File: src/rtl/cache_rd_arbiter_pkg.sv
`default_nettype none
// ============================================================================
// Module      : cache_rd_arbiter_pkg
// Description : Shared types and constants for the cache read arbiter
//               (FSM state encoding, AXI ARID values, AXI ARSIZE for a word).
// Revision    : 1.0 - initial release
// ============================================================================
package cache_rd_arbiter_pkg;

    // Arbiter FSM: idle / address phase / data phase
    typedef enum logic [1:0] {
        IDLE = 2'd0,
        AR   = 2'd1,
        R    = 2'd2
    } state_t;

    localparam logic [3:0] ARID_IC     = 4'd0;
    localparam logic [3:0] ARID_DC     = 4'd1;
    localparam logic [2:0] ARSIZE_WORD = 3'b010;

endpackage : cache_rd_arbiter_pkg
`default_nettype wire

File: src/rtl/cache_rd_arbiter.sv
`default_nettype none
// ============================================================================
// Module      : cache_rd_arbiter
// Description : Shares one AXI AR/R channel pair between the iCache refill
//               port and the dCache refill/uncached port. One outstanding
//               transaction; R beats are steered back to the owner and the
//               bus is released on rlast. bus_err is a sticky protocol flag.
// Config      : CACHE_RD_RR_EN - defined: round-robin priority flipping to
//               the non-owner after each completed transaction; undefined:
//               fixed priority with the dCache always winning.
// Revision    : 1.0 - initial release
// ============================================================================
module cache_rd_arbiter
    import cache_rd_arbiter_pkg::*;
#(
    parameter int LINE_BEATS = 8,
    parameter int ADDR_W     = 32,
    parameter int DATA_W     = 32
) (
    input  logic              clk,
    input  logic              resetn,
    // iCache side
    input  logic              ic_rd_req,
    input  logic [ADDR_W-1:0] ic_rd_addr,
    output logic              ic_rd_gnt,
    output logic              ic_ret_valid,
    output logic              ic_ret_last,
    // dCache side
    input  logic              dc_rd_req,
    input  logic [ADDR_W-1:0] dc_rd_addr,
    input  logic              dc_rd_uc,
    output logic              dc_rd_gnt,
    output logic              dc_ret_valid,
    output logic              dc_ret_last,
    output logic [DATA_W-1:0] ret_data,
    // AXI AR channel
    output logic [3:0]        arid,
    output logic [ADDR_W-1:0] araddr,
    output logic [7:0]        arlen,
    output logic [2:0]        arsize,
    output logic              arvalid,
    input  logic              arready,
    // AXI R channel
    input  logic [3:0]        rid,
    input  logic [DATA_W-1:0] rdata,
    input  logic              rlast,
    input  logic              rvalid,
    output logic              rready,
    // Status
    output logic              bus_err
);

    localparam int         CNT_W     = $clog2(LINE_BEATS) + 1;
    localparam logic [7:0] C_LINE_LEN = 8'(LINE_BEATS - 1);

    state_t              r_state;
    state_t              w_state_nxt;
    logic                r_owner_dc;
    logic [3:0]          r_arid;
    logic [ADDR_W-1:0]   r_araddr;
    logic [7:0]          r_arlen;
    logic [CNT_W-1:0]    r_beat_cnt;
    logic                r_bus_err;

    logic                w_any_req;
    logic                w_prio_dc;
    logic                w_sel_dc;
    logic                w_beat;
    logic                w_done;
    logic                w_exp_last;

`ifdef CACHE_RD_RR_EN
    logic                r_prio_dc;

    // Priority pointer moves to the non-owner each time a burst completes
    always_ff @(posedge clk or negedge resetn) begin
        if (!resetn) begin
            r_prio_dc <= 1'b1;
        end else if (w_done) begin
            r_prio_dc <= ~r_owner_dc;
        end
    end

    assign w_prio_dc = r_prio_dc;
`else
    assign w_prio_dc = 1'b1;
`endif

    assign w_any_req  = ic_rd_req | dc_rd_req;
    assign w_sel_dc   = dc_rd_req & (~ic_rd_req | w_prio_dc);
    assign w_beat     = (r_state == R) & rvalid;
    assign w_done     = w_beat & rlast;
    // The beat being accepted is the last expected one when the count of
    // beats already seen equals arlen
    assign w_exp_last = (8'(r_beat_cnt) == r_arlen);

    // State register
    always_ff @(posedge clk or negedge resetn) begin
        if (!resetn) begin
            r_state <= IDLE;
        end else begin
            r_state <= w_state_nxt;
        end
    end

    // Next-state logic: one transaction at a time, no re-arbitration on rlast
    always_comb begin
        w_state_nxt = r_state;
        case (r_state)
            IDLE:    if (w_any_req) w_state_nxt = AR;
            AR:      if (arready)   w_state_nxt = R;
            R:       if (rlast & rvalid) w_state_nxt = IDLE;
            default: w_state_nxt = IDLE;
        endcase
    end

    // Latch owner and AR fields when leaving IDLE; held stable through AR
    always_ff @(posedge clk or negedge resetn) begin
        if (!resetn) begin
            r_owner_dc <= 1'b0;
            r_arid     <= ARID_IC;
            r_araddr   <= '0;
            r_arlen    <= '0;
        end else if ((r_state == IDLE) && w_any_req) begin
            r_owner_dc <= w_sel_dc;
            r_arid     <= w_sel_dc ? ARID_DC : ARID_IC;
            r_araddr   <= w_sel_dc ? dc_rd_addr : ic_rd_addr;
            r_arlen    <= (w_sel_dc && dc_rd_uc) ? 8'd0 : C_LINE_LEN;
        end
    end

    // Beat counter: clears on rlast, saturates on over-long bursts
    always_ff @(posedge clk or negedge resetn) begin
        if (!resetn) begin
            r_beat_cnt <= '0;
        end else if (w_done) begin
            r_beat_cnt <= '0;
        end else if (w_beat && (r_beat_cnt != {CNT_W{1'b1}})) begin
            r_beat_cnt <= r_beat_cnt + 1'b1;
        end
    end

    // Sticky protocol error: rlast misplaced or response ID not the owner's
    always_ff @(posedge clk or negedge resetn) begin
        if (!resetn) begin
            r_bus_err <= 1'b0;
        end else if (w_beat && ((rlast != w_exp_last) || (rid != r_arid))) begin
            r_bus_err <= 1'b1;
        end
    end

    assign arvalid      = (r_state == AR);
    assign arid         = r_arid;
    assign araddr       = r_araddr;
    assign arlen        = r_arlen;
    assign arsize       = ARSIZE_WORD;
    assign rready       = (r_state == R);

    assign ic_rd_gnt    = arvalid & arready & ~r_owner_dc;
    assign dc_rd_gnt    = arvalid & arready &  r_owner_dc;
    assign ic_ret_valid = w_beat & ~r_owner_dc;
    assign dc_ret_valid = w_beat &  r_owner_dc;
    assign ic_ret_last  = w_done & ~r_owner_dc;
    assign dc_ret_last  = w_done &  r_owner_dc;
    assign ret_data     = rdata;
    assign bus_err      = r_bus_err;

endmodule : cache_rd_arbiter
`default_nettype wire

File: config.mk
export PLATFORM = ihp-sg13g2
export DESIGN_NAME = cache_rd_arbiter
export DESIGN_NICKNAME = d
export VERILOG_FILES = /design/src/rtl/cache_rd_arbiter_pkg.sv /design/src/rtl/cache_rd_arbiter.sv
export SDC_FILE = /design/constraint.sdc
export NUM_CORES = 1
export LEC_CHECK = 0
export BUFFER_PORTS_ARGS = -buffer_cell sg13g2_buf_2
export CAP_MARGIN = 10
export CORE_UTILIZATION = 42
export DETAILED_ROUTE_END_ITERATION = 8
export HOLD_SLACK_MARGIN = 0.02
export MAX_ROUTING_LAYER = Metal4
export PLACE_DENSITY = 0.87
export SYNTH_ARGS = -nofsm -noshare
export SYNTH_HDL_FRONTEND = slang
export SYNTH_SLANG_ARGS = --single-unit
File: constraint.sdc
create_clock -name clk -period 0.9 [get_ports clk]
set_input_delay 0.18 -clock clk [delete_from_list [all_inputs] [get_ports clk]]
set_output_delay 0.18 -clock clk [all_outputs]
set_load 0.01 [all_outputs]
==> reports/qor.yml, run 1 <==
floorplan:
  fp.dieW_microns: 134
  rows: 25
  initial_core_util_pct: 44.3
  die-area_sq_um: 18000
  num_tap_cells: 0
  core_ar_sq_um: 9340
  dieHeight_microns: 134
  io-pin-count: 196
finish:
  layout.nets: 526
  syn_to_final_growth_pct: 43.6
  post_route_cells_drive_above_1_share_pct: 46.1
  layout_common_cells: "buf_2, a21oi_1, dfrbpq_1, o21ai_1, nor2b_1"
  final_core_util_pct: 63.6
  layout.filler_cells: 486
  finish.cell_count_without_fillers: 423
  antenna_cells_inserted: 0
  layout.cells.most_common: "buf_2"
sta:
  timing.hold.ws_ns: 0.0874
  timing_max_transition_violations_final: 0
  report.final.hold_viol_count: 0
  setup-tns-final_ns: -3.21
  rsz_0062_raised_after_global_routing: "yes"
  worst_slew_pin_slew_ns: 0.229
  drv_fanout: 0
  fin_ws_ns: -0.134
  timing.slew.headroom_pct: 90.9
  fin_crit_ns: 1.03
  finalSetupViolations: 41
  fin_skew_ns: 0.00329
  min_period_over_period_pct: 115
  max_freq_ghz: 0.967
worst_setup_path:
  criticalPathCategory: "reg2out"
  critPathMaxFanout: 4
  worstSetupEndpointType: "primary output"
  crit_required_ns: 0.72
  reg2reg_setup_slack_ns: -0.12
  timing.critical_path.from_type: "flop"
  crit_arrival_ns: 0.85
drt:
  drt-metal2-wl_mm: 5.90
  via_count: 2186
  ant_nets: 0
  drt-wirelength-per-cell_microns: 24.2
  wl_metal3_mm: 4.05
  viasPerCell: 5.17
  route.detailed.drc: 0
  routed_wire_length_mm: 10.2
  metal4_wirelength_microns: 307
  detailedRoute.firstPassIterationCount: 4
  detailedRoute.firstIterationViolations: 152
clocking:
  clk_transition_reported_paths_ns: 0.04
  h-tree-depth: 3
  inserted_clock_buffers: 9
  clock_latency_ns: 0.22
  cts_tree: "done"
  numClockSinks: 41
  cts_hold_buf: 0
  clock_tree.root_cell: "buf_4"
  cts_buffer_depth: 2
run_status:
  failed_checks: "negative setup slack"
  status: "finished with violations"
yosys:
  syn_area_per_cell_sq_um: 14.7
  ys.warnings.count: 1
  synth-seq-cells: 41
  synth.yosys.seq_area_share_pct: 48.6
  mappedNetlistArea_sq_um: 4140
  synth_cell_types: 26
  synthesis.instances: 282
grt:
  grt_pass1_vias: 2179
  globalRouteOverflowTotal: 0
  grt_start_max_net_pins: 9
  track_usage_pct: 10.4
  number_of_antenna_violations_at_the_first_check_in_global_routing: 0
  grt_first_pass_wirelength_mm: 14.7
power_and_ir_drop:
  total_power_w: 0.00822
  ir_worst_vdd_mv: 12.0
  cellLeakagePower_nw: 262
  pwrdens_nw_per_um2: 1380
placed_design:
  port-buffer-count: 120
  place_inst: 391
  hpwlAfterDp_mm: 8.35
  gp_congestion: 0.712
flow_run:
  maxCapViolations: 0
worst_hold_path:
  min-delay-path-class: "in2reg"
## kinds of logic (layout without fill, tap and decap cells)
logic type / after synthesis / after routing / share of synthesized area (%)
AOI/OAI and AO/OA: 79 / 79 / 17.4
xor gates and xnor gates: 1 / 1 / 0.351
buffers and inverters: 68 / 200 / 13.9
DFF: 41 / 41 / 48.6
muxes: 2 / 2 / 0.878
other: 2 / 11 / 0.351
and+or+nand+nor: 89 / 89 / 18.6
## final cells by class
| cell class | instances | area [sq um] | share of cell area [%] |
|---|---|---|---|
| tie cells | 11 | 79.8 | 1.34 |
| clock buffers | 9 | 131 | 2.20 |
| inverters | 7 | 39.9 | 0.672 |
| flip-flops and latches | 41 | 2010 | 33.9 |
| clock inverters | 7 | 38.1 | 0.642 |
| repair buffers | 177 | 1990 | 33.5 |
| multi-input cells | 171 | 1650 | 27.7 |
## report_power, final
| part | internal [W] | switching [W] |
|---|---|---|
| Combinational | 0.00200 | 0.00148 |
| Clock | 0.000391 | 0.000420 |
| Sequential | 0.00359 | 0.000336 |
## sequential cells by signal, indices dropped and copies added (netlist names)
| name | count |
|---|---|
| araddr | 32 |
| arlen | 1 |
| bus_err | 1 |
| r_beat_cnt | 4 |
| r_owner_dc | 1 |
| r_state | 2 |
## worst paths after layout
check,startpoint,end,cells after the start
max in group asynchronous,resetn,araddr[21]$_DFFE_PN0P_,2
setup / recovery,r_state[1]$_DFFE_PN0P_,dc_ret_last,4
setup reg to reg,r_state[1]$_DFFE_PN0P_,araddr[14]$_DFFE_PN0P_,8
hold reg to reg,araddr[24]$_DFFE_PN0P_,araddr[24]$_DFFE_PN0P_,2
hold / removal,dc_rd_uc,arlen[1]$_DFFE_PN0P_,2
min in group asynchronous,resetn,araddr[15]$_DFFE_PN0P_,1
## metrics by stage
stage,setup slack [ns],cell area (sq um)
floorplan,0.0429,4200
global placement,-0.0531,5170
detailed placement,-0.0874,5170
CTS,-0.134,5560
global route,-0.212,5940
finish,-0.134,5940
## repair_timing
action	CTS	global route
endpoints found under the hold margin	0	0
setup buffers	12	7
pin swaps	17	19
resized for setup	21	54
setup endpoints to repair	30	46
## metal layers
layer	track usage, %	share of wire, %
Metal4	0.339	3.0
Metal2	20.1	58
Metal5	-	0
Metal3	10.7	39
## Yosys cell counts, drive strengths merged
cell / number / area (sq um)
buf: 61 / 535
a21oi: 41 / 372
dfrbpq: 41 / 2010
nand2: 36 / 261
o21ai: 36 / 327
nor2b: 34 / 312
inv: 7 / 38.1
and2: 4 / 36.3
nor2: 4 / 32.7
a22oi: 2 / 21.7
and3: 2 / 25.4
mux2: 2 / 36.3
nor3: 2 / 18.1
nor4: 2 / 21.8
nand3: 1 / 9.07
nand3b: 1 / 12.7
nand4: 1 / 10.9
or3: 1 / 12.7
or4: 1 / 14.5
tiehi: 1 / 7.26
tielo: 1 / 7.26
xor2: 1 / 14.5
## critical path, stage by stage, from the launching register on
cell	delay (ns)
dfrbpq_2	0.20
nor2b_2	0.12
and2_2	0.13
and3_1	0.11
buf_2	0.08
(Power assumes the default switching activity.)
==> inputs of run 2 (changes only) <==
--- a/config.mk
+++ b/config.mk
@@ -12,6 +12,8 @@
 export HOLD_SLACK_MARGIN = 0.02
 export MAX_ROUTING_LAYER = Metal4
 export PLACE_DENSITY = 0.87
+export RECOVER_POWER = 100
+export SLEW_MARGIN = 20
 export SYNTH_ARGS = -nofsm -noshare
 export SYNTH_HDL_FRONTEND = slang
 export SYNTH_SLANG_ARGS = --single-unit
==> run 2 against run 1 <==
- the run still ends with negative setup slack unresolved
- global-route usage unchanged
- utilization decreased by 0.31 points
- clock power about the same
- flip-flop and latch count unchanged
- wire length increased by 0.13%
- critical path depth unchanged
- critical path type unchanged
==> reports/qor.yml, run 2 (synthesis results as in run 1) <==
sta:
  report.final.hold_viol_count: 0  # unchanged
  finalSetupViolations: 42  # was 41
  max_freq_ghz: 0.967  # about the same
  rsz_0062_raised_after_global_routing: "yes"  # unchanged
  fin_crit_ns: 1.03  # about the same
  timing.slew.headroom_pct: 90.9  # about the same
  fin_skew_ns: 0.00290  # was 0.00329 ns
  worst_slew_pin_slew_ns: 0.229  # about the same
  timing_max_transition_violations_final: 0  # unchanged
  setup-tns-final_ns: -3.17  # was -3.21 ns
  drv_fanout: 0  # unchanged
  min_period_over_period_pct: 115  # about the same
  fin_ws_ns: -0.134  # about the same
run_status:
  status: "finished with violations"  # unchanged
  failed_checks: "negative setup slack"  # unchanged
drt:
  metal4_wirelength_microns: 347  # was 307 microns
  drt-wirelength-per-cell_microns: 24.3  # was 24.2 microns
  routed_wire_length_mm: 10.3  # was 10.2 mm
  drt-metal2-wl_mm: 5.86  # was 5.90 mm
  viasPerCell: 5.17  # unchanged
  route.detailed.drc: 0  # unchanged
  wl_metal3_mm: 4.06  # was 4.05 mm
  detailedRoute.firstIterationViolations: 155  # was 152
  ant_nets: 0  # unchanged
  detailedRoute.firstPassIterationCount: 4  # unchanged
  via_count: 2186  # unchanged
grt:
  grt_first_pass_wirelength_mm: 14.7  # unchanged
  number_of_antenna_violations_at_the_first_check_in_global_routing: 0  # unchanged
  grt_start_max_net_pins: 9  # unchanged
  globalRouteOverflowTotal: 0  # unchanged
  grt_pass1_vias: 2179  # unchanged
  track_usage_pct: 10.4  # unchanged
placed_design:
  port-buffer-count: 120  # unchanged
  hpwlAfterDp_mm: 8.35  # unchanged
  gp_congestion: 0.712  # unchanged
  place_area_sq_um: 5170  # unchanged
worst_setup_path:
  criticalPathCategory: "reg2out"  # unchanged
  crit_arrival_ns: 0.85  # about the same
  crit_required_ns: 0.72  # about the same
  critPathMaxFanout: 4  # unchanged
  timing.critical_path.from_type: "flop"  # unchanged
  worstSetupEndpointType: "primary output"  # unchanged
floorplan:
  initial_core_util_pct: 44.3  # unchanged
  rows: 25  # unchanged
  fp.dieW_microns: 134  # unchanged
  dieHeight_microns: 134  # unchanged
  core_ar_sq_um: 9340  # unchanged
  num_tap_cells: 0  # unchanged
  io-pin-count: 196  # unchanged
  die-area_sq_um: 18000  # unchanged
clocking:
  cts_buffer_depth: 2  # unchanged
  inserted_clock_buffers: 9  # unchanged
  clock_tree.root_cell: "buf_4"  # unchanged
  h-tree-depth: 3  # unchanged
  cts_tree: "done"  # unchanged
  clock_latency_ns: 0.22  # about the same
  clk_transition_reported_paths_ns: 0.04  # about the same
  cts_hold_buf: 0  # unchanged
  numClockSinks: 41  # unchanged
finish:
  syn_to_final_growth_pct: 42.9  # was 43.6%
  layout.nets: 526  # unchanged
  antenna_cells_inserted: 0  # unchanged
  final_cell_area_sq_um: 5910  # was 5940 sq um
  layout_common_cells: "buf_2, a21oi_1, dfrbpq_1, o21ai_1, nor2b_1"  # unchanged
  max_ffs_per_register: 32  # unchanged
  post_route_cells_drive_above_1_share_pct: 44.9  # was 46.1%
  layout.cells.most_common: "buf_2"  # unchanged
power_and_ir_drop:
  pwrdens_nw_per_um2: 1390  # was 1380 nW/um^2
  power.internal_w: 0.00597  # was 0.00598 W
  switchingPower_w: 0.00224  # about the same
  clockPowerShare_pct: 9.9  # about the same
  cellLeakagePower_nw: 263  # was 262 nW
  p_seq_share_pct: 47.8  # was 47.7%
  p_comb_share_pct: 42.3  # was 42.4%
  ir_worst_vdd_mv: 12.0  # about the same
  power_switching_share_pct: 27.3  # about the same
flow_run:
  maxCapViolations: 0  # unchanged
worst_hold_path:
  min-delay-path-class: "in2reg"  # unchanged
## run 2: routing by layer
layer	GRT usage [%]	vias to the layer above	share of wire, %
Metal1	-	1193	-
Metal2	20.1	923	57
Metal3	10.7	70	40
Metal4	0.339	0	3.4
Metal5	-	-	0
## run 2: final cells by class
type	instances	area (sq um)
sequential	41	2010
clock inverter	7	38.1
fill	489	3430
inverter	7	39.9
tie	11	79.8
clock buffer	9	131
timing repair buffer	177	1960
multi-input combinational	171	1650
## run 2: worst max-delay path, stage by stage (launching register included)
cell      delay, ns
dfrbpq_2       0.20
nor2b_2        0.12
and2_2         0.13
and3_1         0.11
buf_2          0.08
## run 2: final timing paths
path	from	end	slack [ns]	cells past startpoint
max in group asynchronous	resetn	araddr[24]$_DFFE_PN0P_	0.11	3
hold / removal	dc_rd_uc	arlen[1]$_DFFE_PN0P_	0.09	2
min in group asynchronous	resetn	araddr[15]$_DFFE_PN0P_	0.27	1
setup reg to reg	r_state[1]$_DFFE_PN0P_	araddr[14]$_DFFE_PN0P_	-0.12	8
setup / recovery	r_state[1]$_DFFE_PN0P_	dc_ret_last	-0.13	4
hold reg to reg	araddr[30]$_DFFE_PN0P_	araddr[30]$_DFFE_PN0P_	0.28	2
## run 2: through the flow
step	utilization (%)	setup slack, ns	hold slack, ns	power (W)	std cells
2_1_floorplan	-	0.0429	0.249	0.00520	291
3_3_place_gp	55.3	-0.0531	0.272	0.00613	391
3_5_place_dp	55.3	-0.0874	0.276	0.00625	391
4_1_cts	59.5	-0.134	0.0780	0.00746	419
5_1_grt	63.2	-0.212	0.0670	0.00863	423
6_report	63.2	-0.134	0.0874	0.00820	423
## run 2: what timing repair did
item | CTS | global route
gates resized for setup | 21 | 54
pin swaps | 17 | 19
endpoints found under the setup margin | 30 | 46
setup buffers | 12 | 7
hold endpoints to repair | 0 | 0
## run 2: power groups by stage
stage / Combinational [W] / Clock, W / Sequential, W
5_1_grt: 0.00372 / 0.000910 / 0.00399
3_3_place_gp: 0.00226 / 0 / 0.00387
2_1_floorplan: 0.00120 / 0 / 0.00400
3_5_place_dp: 0.00236 / 0 / 0.00389
6_report: 0.00347 / 0.000812 / 0.00392
4_1_cts: 0.00274 / 0.000843 / 0.00388
==> inputs of run 3 (changes only) <==
--- a/config.mk
+++ b/config.mk
@@ -9,11 +9,12 @@
 export CAP_MARGIN = 10
 export CORE_UTILIZATION = 42
 export DETAILED_ROUTE_END_ITERATION = 8
+export GPL_TIMING_DRIVEN = 0
 export HOLD_SLACK_MARGIN = 0.02
 export MAX_ROUTING_LAYER = Metal4
 export PLACE_DENSITY = 0.87
 export RECOVER_POWER = 100
-export SLEW_MARGIN = 20
+export SLEW_MARGIN = 15
 export SYNTH_ARGS = -nofsm -noshare
 export SYNTH_HDL_FRONTEND = slang
 export SYNTH_SLANG_ARGS = --single-unit
==> run 3 against run 2 <==
- the run still ends with negative setup slack unresolved
- clock skew grew 0.0021 ns
- maximum frequency decreased by 3.4%
- clock-buffer cell count unchanged
- setup slack worse by 0.036 ns
- total power increased by 2.9%
- critical path type unchanged
- critical endpoint unchanged
==> reports/qor.yml, run 3 (synthesis results as in run 1) <==
worst_setup_path:
  worstSetupEndpointType: "primary output"  # unchanged
  criticalPathCategory: "reg2out"  # unchanged
  crit_required_ns: 0.72  # about the same
  worst-r2r-cell-count: 8  # unchanged
  critPathMaxFanout: 4  # unchanged
  crit_arrival_ns: 0.89  # was 0.85 ns
  timing.critical_path.from_type: "flop"  # unchanged
clocking:
  clock_tree.root_cell: "buf_4"  # unchanged
  clk_transition_reported_paths_ns: 0.05  # was 0.04 ns
  h-tree-depth: 3  # unchanged
  cts_buffer_depth: 2  # unchanged
  clock_latency_ns: 0.23  # was 0.22 ns
  numClockSinks: 41  # unchanged
  cts_hold_buf: 0  # unchanged
  cts_tree: "done"  # unchanged
  inserted_clock_buffers: 9  # unchanged
grt:
  grt_start_max_net_pins: 9  # unchanged
  globalRouteOverflowTotal: 0  # unchanged
  number_of_antenna_violations_at_the_first_check_in_global_routing: 0  # unchanged
  grt_pass1_vias: 2606  # was 2179
  grt_first_pass_wirelength_mm: 18.5  # was 14.7 mm
  track_usage_pct: 13.1  # was 10.4%
drt:
  ant_nets: 0  # unchanged
  drt-metal2-wl_mm: 6.81  # was 5.86 mm
  detailedRoute.firstPassIterationCount: 4  # unchanged
  routed_wire_length_mm: 12.9  # was 10.3 mm
  route.detailed.drc: 0  # unchanged
  metal4_wirelength_microns: 309  # was 347 microns
  via_count: 2500  # was 2186
  viasPerCell: 5.00  # was 5.17
  drt-wirelength-per-cell_microns: 25.7  # was 24.3 microns
  detailedRoute.firstIterationViolations: 168  # was 155
  wl_metal3_mm: 5.74  # was 4.06 mm
sta:
  finalSetupViolations: 42  # unchanged
  timing.slew.headroom_pct: 90.8  # was 90.9%
  drv_fanout: 0  # unchanged
  max_freq_ghz: 0.934  # was 0.967 GHz
  worst_slew_pin_slew_ns: 0.231  # was 0.229 ns
  setup-tns-final_ns: -4.45  # was -3.17 ns
  timing_max_transition_violations_final: 0  # unchanged
  rsz_0062_raised_after_global_routing: "yes"  # unchanged
  fin_ws_ns: -0.170  # was -0.134 ns
  min_period_over_period_pct: 119  # was 115%
  report.final.hold_viol_count: 0  # unchanged
  fin_skew_ns: 0.00500  # was 0.00290 ns
  fin_crit_ns: 1.07  # was 1.03 ns
  timing.hold.ws_ns: 0.0853  # was 0.0874 ns
floorplan:
  dieHeight_microns: 134  # unchanged
  core_ar_sq_um: 9340  # unchanged
  rows: 25  # unchanged
  fp.dieW_microns: 134  # unchanged
  num_tap_cells: 0  # unchanged
  die-area_sq_um: 18000  # unchanged
  io-pin-count: 196  # unchanged
  initial_core_util_pct: 44.3  # unchanged
finish:
  layout.nets: 603  # was 526
  layout_common_cells: "buf_1, buf_2, a21oi_1, dfrbpq_1, o21ai_1"  # was buf_2, a21oi_1, dfrbpq_1, o21ai_1, nor2b_1
  multi_input_comb_area_sq_um: 1590  # was 1650 sq um
  syn_to_final_growth_pct: 56.3  # was 42.9%
  seq_area_sq_um: 2020  # was 2010 sq um
  layout.cells.most_common: "buf_1"  # was buf_2
  layout.filler_cells: 505  # was 489
  antenna_cells_inserted: 0  # unchanged
  post_route_cells_drive_above_1_share_pct: 28.4  # was 44.9%
  finish.cell_count_without_fillers: 500  # was 423
  max_ffs_per_register: 32  # unchanged
power_and_ir_drop:
  cellLeakagePower_nw: 226  # was 263 nW
  clockPowerShare_pct: 9.8  # was 9.9%
  pwrdens_nw_per_um2: 1310  # was 1390 nW/um^2
  p_seq_share_pct: 46.1  # was 47.8%
  ir_worst_vdd_mv: 17.7  # was 12.0 mV
  power.internal_w: 0.00613  # was 0.00597 W
  total_power_w: 0.00844  # was 0.00820 W
  p_comb_share_pct: 44.0  # was 42.3%
  power_switching_share_pct: 27.4  # was 27.3%
  switchingPower_w: 0.00231  # was 0.00224 W
placed_design:
  gp_congestion: 0.825  # was 0.712
  place_inst: 465  # was 391
  hpwlAfterDp_mm: 10.7  # was 8.35 mm
  port-buffer-count: 152  # was 120
flow_run:
  maxCapViolations: 0  # unchanged
worst_hold_path:
  hold_path_depth: 2  # unchanged
  min-delay-path-class: "in2reg"  # unchanged
run_status:
  failed_checks: "negative setup slack"  # unchanged
  status: "finished with violations"  # unchanged
## run 3: cell count changes in the layout (fill, tap and decap cells not counted), sizes merged
| cell | before | now |
|---|---|---|
| buf | 186 | 263 |
## run 3: final timing paths
| kind | start | slack, ns | to |
|---|---|---|---|
| max | r_state[1]$_DFFE_PN0P_ | -0.17 | dc_ret_last |
| min | dc_rd_uc | 0.09 | arlen[1]$_DFFE_PN0P_ |
| max reg2reg | r_state[1]$_DFFE_PN0P_ | -0.16 | araddr[25]$_DFFE_PN0P_ |
| min reg2reg | araddr[12]$_DFFE_PN0P_ | 0.28 | araddr[12]$_DFFE_PN0P_ |
| max in group asynchronous | resetn | 0.25 | araddr[5]$_DFFE_PN0P_ |
| min in group asynchronous | resetn | 0.34 | r_state[0]$_DFFE_PN0P_ |
## run 3: per-layer routing
metal / vias up / track usage (%) / share of wire (%)
Metal5: - / - / 0
Metal3: 59 / 14.8 / 45
Metal2: 1098 / 24.1 / 53
Metal4: 0 / 0.0261 / 2.4
Metal1: 1343 / - / -
## run 3: metrics by stage
step | area (sq um) | setup slack, ns | util [%]
2_1_floorplan | 4200 | 0.0429 | -
3_3_place_gp | 5580 | -0.0764 | 59.7
3_5_place_dp | 5740 | -0.498 | 61.4
4_1_cts | 6500 | -0.148 | 69.5
5_1_grt | 6460 | -0.227 | 69.2
6_report | 6460 | -0.170 | 69.2
## run 3: power groups by stage
stage / combinational, W / clock (W) / sequential, W
detailed placement: 0.00253 / 0 / 0.00391
global placement: 0.00236 / 0 / 0.00390
global route: 0.00400 / 0.000916 / 0.00395
finish: 0.00372 / 0.000828 / 0.00389
CTS: 0.00366 / 0.000842 / 0.00391
floorplan: 0.00120 / 0 / 0.00400
## run 3: cell type report
type	instances	share of cell area (%)
inverter	7	0.618
multi-input combinational	171	24.6
clock inverter	7	0.590
tie	11	1.24
clock buffer	9	2.02
buffer	58	8.53
sequential	41	31.2
timing repair buffer	196	31.2
## run 3: critical path, stage by stage, from the launching register on
cell,delay [ns]
dfrbpq_2,0.21
nor2b_2,0.12
and2_2,0.13
and3_1,0.12
buf_2,0.08
## run 3: what timing repair did
| action | CTS | global route |
|---|---|---|
| resized for setup | 65 | 12 |
| endpoints found under the setup margin | 42 | 47 |
| pin swaps | 40 | 6 |
| setup buffers | 20 | 10 |
| gates cloned | 0 | 0 |
